[src/rtl/note_scheduler.sv]
// Frame-rate beat scheduler: scrolls four beat slots and fetches a new note line per wrap.
// Define NOTE_SCHED_LOOP_EN to loop the song; otherwise playback stops at the last ROM line.
module note_scheduler #(
  parameter int PIXELSPEED = 5,
  parameter int NOTELENGTH = 150,
  parameter int HSPAN      = 640,
  parameter int ROM_AW     = 8,
  parameter int ROM_DEPTH  = 256
) (
  input  logic              vgaclk,
  input  logic              rst_n,
  input  logic              frame_tick,
  input  logic              pause,
  output logic [ROM_AW-1:0] rom_addr,
  input  logic [3:0]        rom_data,
  output logic [9:0]        beat_pos1,
  output logic [9:0]        beat_pos2,
  output logic [9:0]        beat_pos3,
  output logic [9:0]        beat_pos4,
  output logic [3:0]        beat_notes1,
  output logic [3:0]        beat_notes2,
  output logic [3:0]        beat_notes3,
  output logic [3:0]        beat_notes4,
  output logic              busy,
  output logic              overrun,
  output logic              song_end
);

  localparam logic [9:0]        WRAP_AT   = 10'(HSPAN - 1 + NOTELENGTH);
  localparam logic [9:0]        STEP      = 10'(PIXELSPEED);
  localparam logic [ROM_AW-1:0] LAST_ADDR = ROM_AW'(ROM_DEPTH - 1);

  typedef enum logic [1:0] {IDLE, FETCH, LOAD} state_t;

  state_t     state, state_next;
  logic [9:0] pos [4];
  logic [3:0] notes [4];
  logic [3:0] pending;
  logic [3:0] wrap_mask;
  logic [1:0] sel;
  logic       start;

  assign start = (state == IDLE) && frame_tick && !pause;
  assign busy  = (state != IDLE);

  always_comb begin
    wrap_mask = 4'b0000;
    for (int i = 0; i < 4; i++) begin
      wrap_mask[i] = (pos[i] >= WRAP_AT);
    end
  end

  // Descending scan so the lowest-numbered pending slot wins.
  always_comb begin
    sel = 2'd0;
    for (int i = 3; i >= 0; i--) begin
      if (pending[i]) sel = 2'(i);
    end
  end

  always_ff @(posedge vgaclk or negedge rst_n) begin
    if (!rst_n) state <= IDLE;
    else        state <= state_next;
  end

  always_comb begin
    state_next = state;
    case (state)
      IDLE:    if (start && (wrap_mask != 4'b0000)) state_next = FETCH;
      FETCH:   state_next = LOAD;
      LOAD:    state_next = ((pending & ~(4'b0001 << sel)) != 4'b0000) ? FETCH : IDLE;
      default: state_next = IDLE;
    endcase
  end

  always_ff @(posedge vgaclk or negedge rst_n) begin
    if (!rst_n) begin
      for (int i = 0; i < 4; i++) begin
        pos[i]   <= 10'(i * (HSPAN / 4));
        notes[i] <= 4'b0000;
      end
      pending  <= 4'b0000;
      rom_addr <= '0;
      overrun  <= 1'b0;
      song_end <= 1'b0;
    end else begin
      if (frame_tick && busy) overrun <= 1'b1;

      if (start) begin
        for (int i = 0; i < 4; i++) begin
          pos[i] <= wrap_mask[i] ? 10'd0 : pos[i] + STEP;
        end
        pending <= wrap_mask;
      end

      // ROM sampled rom_addr on the FETCH->LOAD edge, so rom_data is valid now.
      if (state == LOAD) begin
        pending[sel] <= 1'b0;
`ifdef NOTE_SCHED_LOOP_EN
        notes[sel] <= rom_data;
`else
        notes[sel] <= song_end ? 4'b0000 : rom_data;
`endif
        if (rom_addr == LAST_ADDR) begin
          song_end <= 1'b1;
`ifdef NOTE_SCHED_LOOP_EN
          rom_addr <= '0;
`endif
        end else begin
          rom_addr <= rom_addr + ROM_AW'(1);
        end
      end
    end
  end

  assign beat_pos1   = pos[0];
  assign beat_pos2   = pos[1];
  assign beat_pos3   = pos[2];
  assign beat_pos4   = pos[3];
  assign beat_notes1 = notes[0];
  assign beat_notes2 = notes[1];
  assign beat_notes3 = notes[2];
  assign beat_notes4 = notes[3];

endmodule
[config.mk]
export PLATFORM = ihp-sg13g2
export DESIGN_NAME = note_scheduler
export DESIGN_NICKNAME = d
export VERILOG_FILES = /design/src/rtl/note_scheduler.sv
export SDC_FILE = /design/constraint.sdc
export NUM_CORES = 1
export LEC_CHECK = 0
export BUFFER_PORTS_ARGS = -buffer_cell sg13g2_buf_2
export CAP_MARGIN = 0
export CORE_UTILIZATION = 55
export CTS_BUF_LIST = sg13g2_buf_4 sg13g2_buf_8 sg13g2_buf_16
export CTS_CLUSTER_DIAMETER = 120
export DETAILED_ROUTE_END_ITERATION = 7
export PLACE_DENSITY = 0.82
export RECOVER_POWER = 50
export SLEW_MARGIN = 20
export SYNTH_ARGS = -nofsm -noshare
export SYNTH_HDL_FRONTEND = slang
export SYNTH_SLANG_ARGS = --single-unit
[constraint.sdc]
create_clock -name vgaclk -period 1.6 [get_ports vgaclk]
set_clock_uncertainty 0.1 [all_clocks]
set_input_delay 0.16 -clock vgaclk [delete_from_list [all_inputs] [get_ports vgaclk]]
set_output_delay 0.16 -clock vgaclk [all_outputs]
set_load 0.05 [all_outputs]
==> results of run 1 <==
==> layer usage <==
layer / vias up / track usage [%] / routed length, um
Metal2: 1309 / 23.18 / 6678
Metal5: - / 0 / 24
Metal4: 2 / 0 / 361
Metal3: 84 / 12.51 / 4909
Metal1: 1498 / - / -
==> timing repair <==
item / CTS / global route
gates resized for setup: 0 / 0
hold buffers: 7 / 0
endpoints found under the setup margin: 0 / 0
hold endpoints to repair: 30 / 0
==> final cells by class <==
type	count	area, um^2	area share [%]
inverters	20	114.3	1.452
multi-input cells	248	2509	31.87
clock inverters	8	43.55	0.5531
repair buffers	109	938.0	11.92
clock buffers	17	740.3	9.403
flip-flops and latches	72	3527	44.80
==> cells in the final DEF (no fill, tap or decap) <==
master and count:
a21o_1 7, a21oi_1 24, dfrbpq_1 72, and2_1 2, buf_16 16, buf_2 46
xor2_1 8, nor4_1 1, nor3_1 16, inv_4 1, nand3b_1 3, dlygate4sd3_1 7
xnor2_1 12, nor2b_1 10, mux2_1 17, or4_1 1, nand2_1 39, nand3_1 15
nand4_1 7, nor4_2 1, a21oi_2 1, nor2_1 32, o21ai_1 29, inv_1 27
and3_1 8, nor2_2 1, buf_4 1, a22oi_1 2, and4_1 1, a221oi_1 2
buf_1 56, nand2b_1 9
==> registers in the layout (all words and copies together), names as in the netlist <==
register,cells
beat_pos2,10
overrun,1
beat_notes1,4
song_end,1
beat_notes4,4
beat_pos3,10
beat_pos1,10
rom_addr,8
beat_notes3,4
beat_notes2,4
state,2
pending,4
beat_pos4,10
==> worst register-to-register path: stages (launching register included) <==
cell and delay [ps]:
dfrbpq_1 220, nor2_2 140, inv_4 70, buf_1 110
nor4_2 270, nand3_1 200, xor2_1 140, nor2_1 60
==> path summary, 6_finish.rpt <==
| kind | startpoint | to | slack [ps] | cells after the start |
|---|---|---|---|---|
| worst max-delay path | state[1] | beat_pos2[8] | 170 | 7 |
| worst min-delay path | frame_tick | overrun | 190 | 3 |
| min in group asynchronous | rst_n | beat_pos3[2] | 290 | 2 |
| worst min register to register | overrun | overrun | 190 | 1 |
| max in group asynchronous | rst_n | beat_pos1[9] | 570 | 4 |
| worst max register to register | state[1] | beat_pos2[8] | 170 | 7 |
==> power breakdown <==
part	total [W]	internal [W]	switching, W
registers	0.00368	0.00327	0.000408
logic	0.00247	0.000750	0.00172
clock network	0.00214	0.00154	0.000604
==> kinds of logic after synthesis <==
| kind of cell | after synthesis | share of synthesized area, % |
|---|---|---|
| xor+xnor | 20 | 4.685 |
| flops | 72 | 56.93 |
| compound gates | 65 | 10.25 |
| simple gates | 146 | 20.59 |
| mux | 17 | 4.978 |
| buf+inv | 26 | 2.577 |
==> metrics by stage <==
stage          total power (W)  util (%)
3_3_place_gp          0.006141     65.29
5_1_grt               0.008659     73.05
2_1_floorplan         0.005403         -
3_5_place_dp          0.006213     65.29
6_report              0.008295     73.05
4_1_cts               0.008399     73.62
==> synthesized netlist by cell type <==
master | count | area share, %
a21o_1 | 7 | 1.4
xor2_1 | 8 | 1.9
a21oi_1 | 24 | 3.5
a221oi_1 | 2 | 0.47
nor2_2 | 1 | 0.18
nor4_2 | 1 | 0.35
o21ai_1 | 29 | 4.2
buf_2 | 1 | 0.15
and2_1 | 2 | 0.29
nand4_1 | 7 | 1.2
nor3_1 | 16 | 2.3
buf_1 | 5 | 0.59
or4_1 | 1 | 0.23
a21oi_2 | 1 | 0.23
inv_4 | 1 | 0.18
nor4_1 | 1 | 0.18
inv_1 | 19 | 1.7
nor2b_1 | 10 | 1.5
mux2_1 | 17 | 5.0
xnor2_1 | 12 | 2.8
nand2b_1 | 9 | 1.3
and3_1 | 8 | 1.6
a22oi_1 | 2 | 0.35
and4_1 | 1 | 0.23
nand2_1 | 39 | 4.6
nand3_1 | 15 | 2.2
nand3b_1 | 3 | 0.61
nor2_1 | 32 | 3.7
dfrbpq_1 | 72 | 57
==> flow_summary.toml, run 1 <==
[place]
globalplace.congestion = 0.4831
pre_cts_ws_ps = 199.5
dp_hpwl_mm = 8.902
port_buffers = 74
placed_cells = 442
post_dp_cell_area_um2 = 7036

[worst_setup_path]
cp-start-kind = "flip-flop"
crit_buf_inv = 2
slowest_delay_ps = 270
cp.arrival_ps = 1660
critPathRequiredTime_ps = 1830
crit_type = "flip-flop to flip-flop"
crit_path_top_delay_cell = "nor4_2"
critPathCaptureType = "flip-flop"
crit_family = "simple AND/OR/NAND/NOR gates"
crit_chain = "nor2_2 > inv_4 > buf_1 > nor4_2 > nand3_1 > xor2_1 > nor2_1"
critical_path.max_fanout = 6

[status]
violations = "max-fanout violations"
status = "finished with violations"

[cells_and_area]
design_area_um2 = 7873
stdcell_count = 474
nets = 476
area_growth_pct = 27.06
drive_gt1_share_pct = 14.14
final.fill_count = 465
antenna_cells = 0

[synth]
synth_fp_nets = 354
syn_avg_cell_area_um2 = 17.91
syn_inst = 346
ys_seq_elements = 72
ys_types = 29
synth_seq_area_share_pct = 56.93
syn-cell-area_um2 = 6196
yosysWarnings = 1

[power_and_ir_drop]
cellPowerDensity_nw_per_um2 = 1054
vdd_drop_max_mv = 13.40
power.leakage_nw = 243.1

[clock_network]
clock_path_buffers = 2
htreeDepth = 4
clk_latency_ps = 460
post-cts-setup-buffers = 0
cts_buffers = 17
clock-root-buffer = "buf_4"
cts_tree = "done"
clkSlewWorstSetupHoldPaths_ps = 30
clkSinkCount = 72

[sta]
hold_violations = 0
worst_slack_ps = 169.9
tns_ps = 0
report.final.slew_viol_count = 0
fanout_violations = 1
min_period_over_period_pct = 89.38
timing.fmax_mhz = 699.3
setup_viol = 0
whs_ps = 191.1
slew-limit-headroom_pct = 83.15
worstMarginPinSlew_ps = 422.6
fin_crit_ps = 1430
grt_setup_unrepaired = "false"

[route]
drcViolationCount = 0
final_antenna_net_count = 0
dr.pass1.iters = 4
post_drt_wl_per_cell_um = 25.26
avgViaCountPerCell = 6.103
drt_iter0_markers = 202
num_vias = 2893
wirelength_mm = 11.97

[grt]
grt_pass1_vias = 2916
overflow = 0
antenna_found_initial = 0
grt_pass1_wl_mm = 19.21
grt_max_degree = 17
grtUsageTotal_pct = 8.606

[run]
cap_violations = 0

[floorplanning]
chipWidth_um = 141.1
rows = 27
start_util_pct = 57.49
die_y_um = 141.1
core_um2 = 10780
dieArea_um2 = 19920
ios = 75
num_tap_cells = 0

[worst_hold_path]
hold_path_class = "input port to flip-flop"
No activity file was read; power rests on OpenSTA's default activity.
==> inputs of run 2 (changes only) <==
==> constraint.sdc (replaced) <==
create_clock -name vgaclk -period 1.6 [get_ports vgaclk]
set_clock_uncertainty 0.1 [all_clocks]
set_input_delay 0 -clock vgaclk [delete_from_list [all_inputs] [get_ports vgaclk]]
set_output_delay 0 -clock vgaclk [all_outputs]
set_load 0.05 [all_outputs]
==> flow_summary.toml, run 2 (synthesized netlist as in run 1, its figures left out) <==
[status]
status = "finished with violations"
violations = "max-fanout violations"

[power_and_ir_drop]
cellPowerDensity_nw_per_um2 = 1054
totalPowerFinal_w = 0.008296
vdd_drop_max_mv = 10.52
power.leakage_nw = 235.3

[clock_network]
clkSlewWorstSetupHoldPaths_ps = 40
clk_latency_ps = 450
clock-root-buffer = "buf_4"
cts_buffers = 17
clock_path_buffers = 2
htreeDepth = 4
cts_tree = "done"
clkSinkCount = 72

[route]
num_vias = 2881
wirelength_mm = 12.32
metal2Wirelength_mm = 7.226
drt_iter0_markers = 212
post_drt_wl_per_cell_um = 25.94
final_antenna_net_count = 0
wl_metal3_mm = 4.706
wl_metal4_um = 379
drcViolationCount = 0
avgViaCountPerCell = 6.065
dr.pass1.iters = 4

[sta]
fin_crit_ps = 1449
slew-limit-headroom_pct = 80.78
grt_setup_unrepaired = "false"
timing.fmax_mhz = 690.2
worst_slack_ps = 151.1
tns_ps = 0
min_period_over_period_pct = 90.56
fanout_violations = 1
report.final.slew_viol_count = 0
setup_viol = 0
hold_violations = 0
worstMarginPinSlew_ps = 481.8
whs_ps = 27.89

[cells_and_area]
utilization_pct = 73.05
nets = 477
area_growth_pct = 27.06
final_common_cell = "dfrbpq_1"
drive_gt1_share_pct = 13.26
most-common-layout-cells = "dfrbpq_1 (72), buf_1 (61), buf_2 (42), nand2_1 (39), nor2_1 (32)"
final.fill_count = 495
antenna_cells = 0

[grt]
top_usage_layer = "Metal2"
metal2_usage_pct = 24.96
overflow = 0
antenna_found_initial = 0
grt_pass1_wl_mm = 19.61
grtUsageTotal_pct = 8.840
grt_pass1_vias = 2930
use_metal4_pct = 0.1405
grt_max_degree = 17
grtUsagemetal3_pct = 11.87

[floorplanning]
dieArea_um2 = 19920
die_y_um = 141.1
core_um2 = 10780
chipWidth_um = 141.1
rows = 27
ios = 75
start_util_pct = 57.49
num_tap_cells = 0

[place]
globalplace.congestion = 0.4905
dp_hpwl_mm = 8.884
port_buffers = 74
pre_cts_ws_ps = 206.6

[worst_setup_path]
crit_path_top_delay_cell = "a221oi_1"
crit_chain = "o21ai_1 > a221oi_1 > buf_1 > a21oi_1 > o21ai_1 > o21ai_1"
critical_path.max_fanout = 8
r2r_start = "beat_pos1[0]"
cp-start-kind = "flip-flop"
slowest_delay_ps = 430
crit_top_cell = "o21ai_1"
crit_path_start = "beat_pos1[0]"
critPathCaptureType = "flip-flop"
critPathRequiredTime_ps = 1830
cp.arrival_ps = 1680
crit_type = "flip-flop to flip-flop"

[run]
cap_violations = 0

[worst_hold_path]
hold_path_class = "input port to flip-flop"
min_from = "frame_tick"
-- run 2: cell types whose count changed in the layout (fill, tap and decap cells not counted) --
cell   previous run  this run
buf_2            46        42
buf_1            56        61
-- run 2: what timing repair did --
| action | in CTS | in global routing |
|---|---|---|
| resized for setup | 0 | 0 |
| setup buffers | 0 | 0 |
| hold buffers | 7 | 0 |
| endpoints found under the hold margin | 60 | 0 |
-- run 2: metrics by stage --
| step | area (um^2) | std cells |
|---|---|---|
| 4_1_cts | 7933 | 475 |
| 3_3_place_gp | 7034 | 443 |
| 5_1_grt | 7873 | 475 |
| 3_5_place_dp | 7034 | 443 |
| 2_1_floorplan | 6196 | 346 |
| 6_report | 7873 | 475 |
-- run 2: routing by layer --
layer	vias up	part of all wire (%)
Metal4	2	3.1
Metal3	86	38
Metal5	-	0.081
Metal1	1511	-
Metal2	1282	59
-- run 2: cell type report --
class,count,area [um^2],area share [%]
inverters,20,114.3,1.452
multi-input cells,248,2509,31.87
clock inverters,8,43.55,0.5531
clock buffers,17,740.3,9.403
repair buffers,110,938.0,11.92
flip-flops and latches,72,3527,44.80
-- run 2: worst max-delay path: cells and delay by family, from the launching register on --
kind	cells	cell delay (ps)
compound gates	5	750
buf+inv	1	210
flops	1	260
-- run 2: path summary, 6_finish.rpt --
check	to	slack, ps	depth (start not counted)
setup reg to reg	beat_pos1[5]	150	6
setup / recovery	beat_pos1[5]	150	6
hold / removal	overrun	30	3
min in group asynchronous	beat_pos1[5]	130	2
max in group asynchronous	pending[2]	720	4
hold reg to reg	overrun	190	1
-- run 2: power breakdown --
| part | switching [W] | internal (W) |
|---|---|---|
| logic | 0.00171 | 0.000741 |
| registers | 0.000428 | 0.00327 |
| clock network | 0.000607 | 0.00154 |
| total | 0.00274 | 0.00555 |
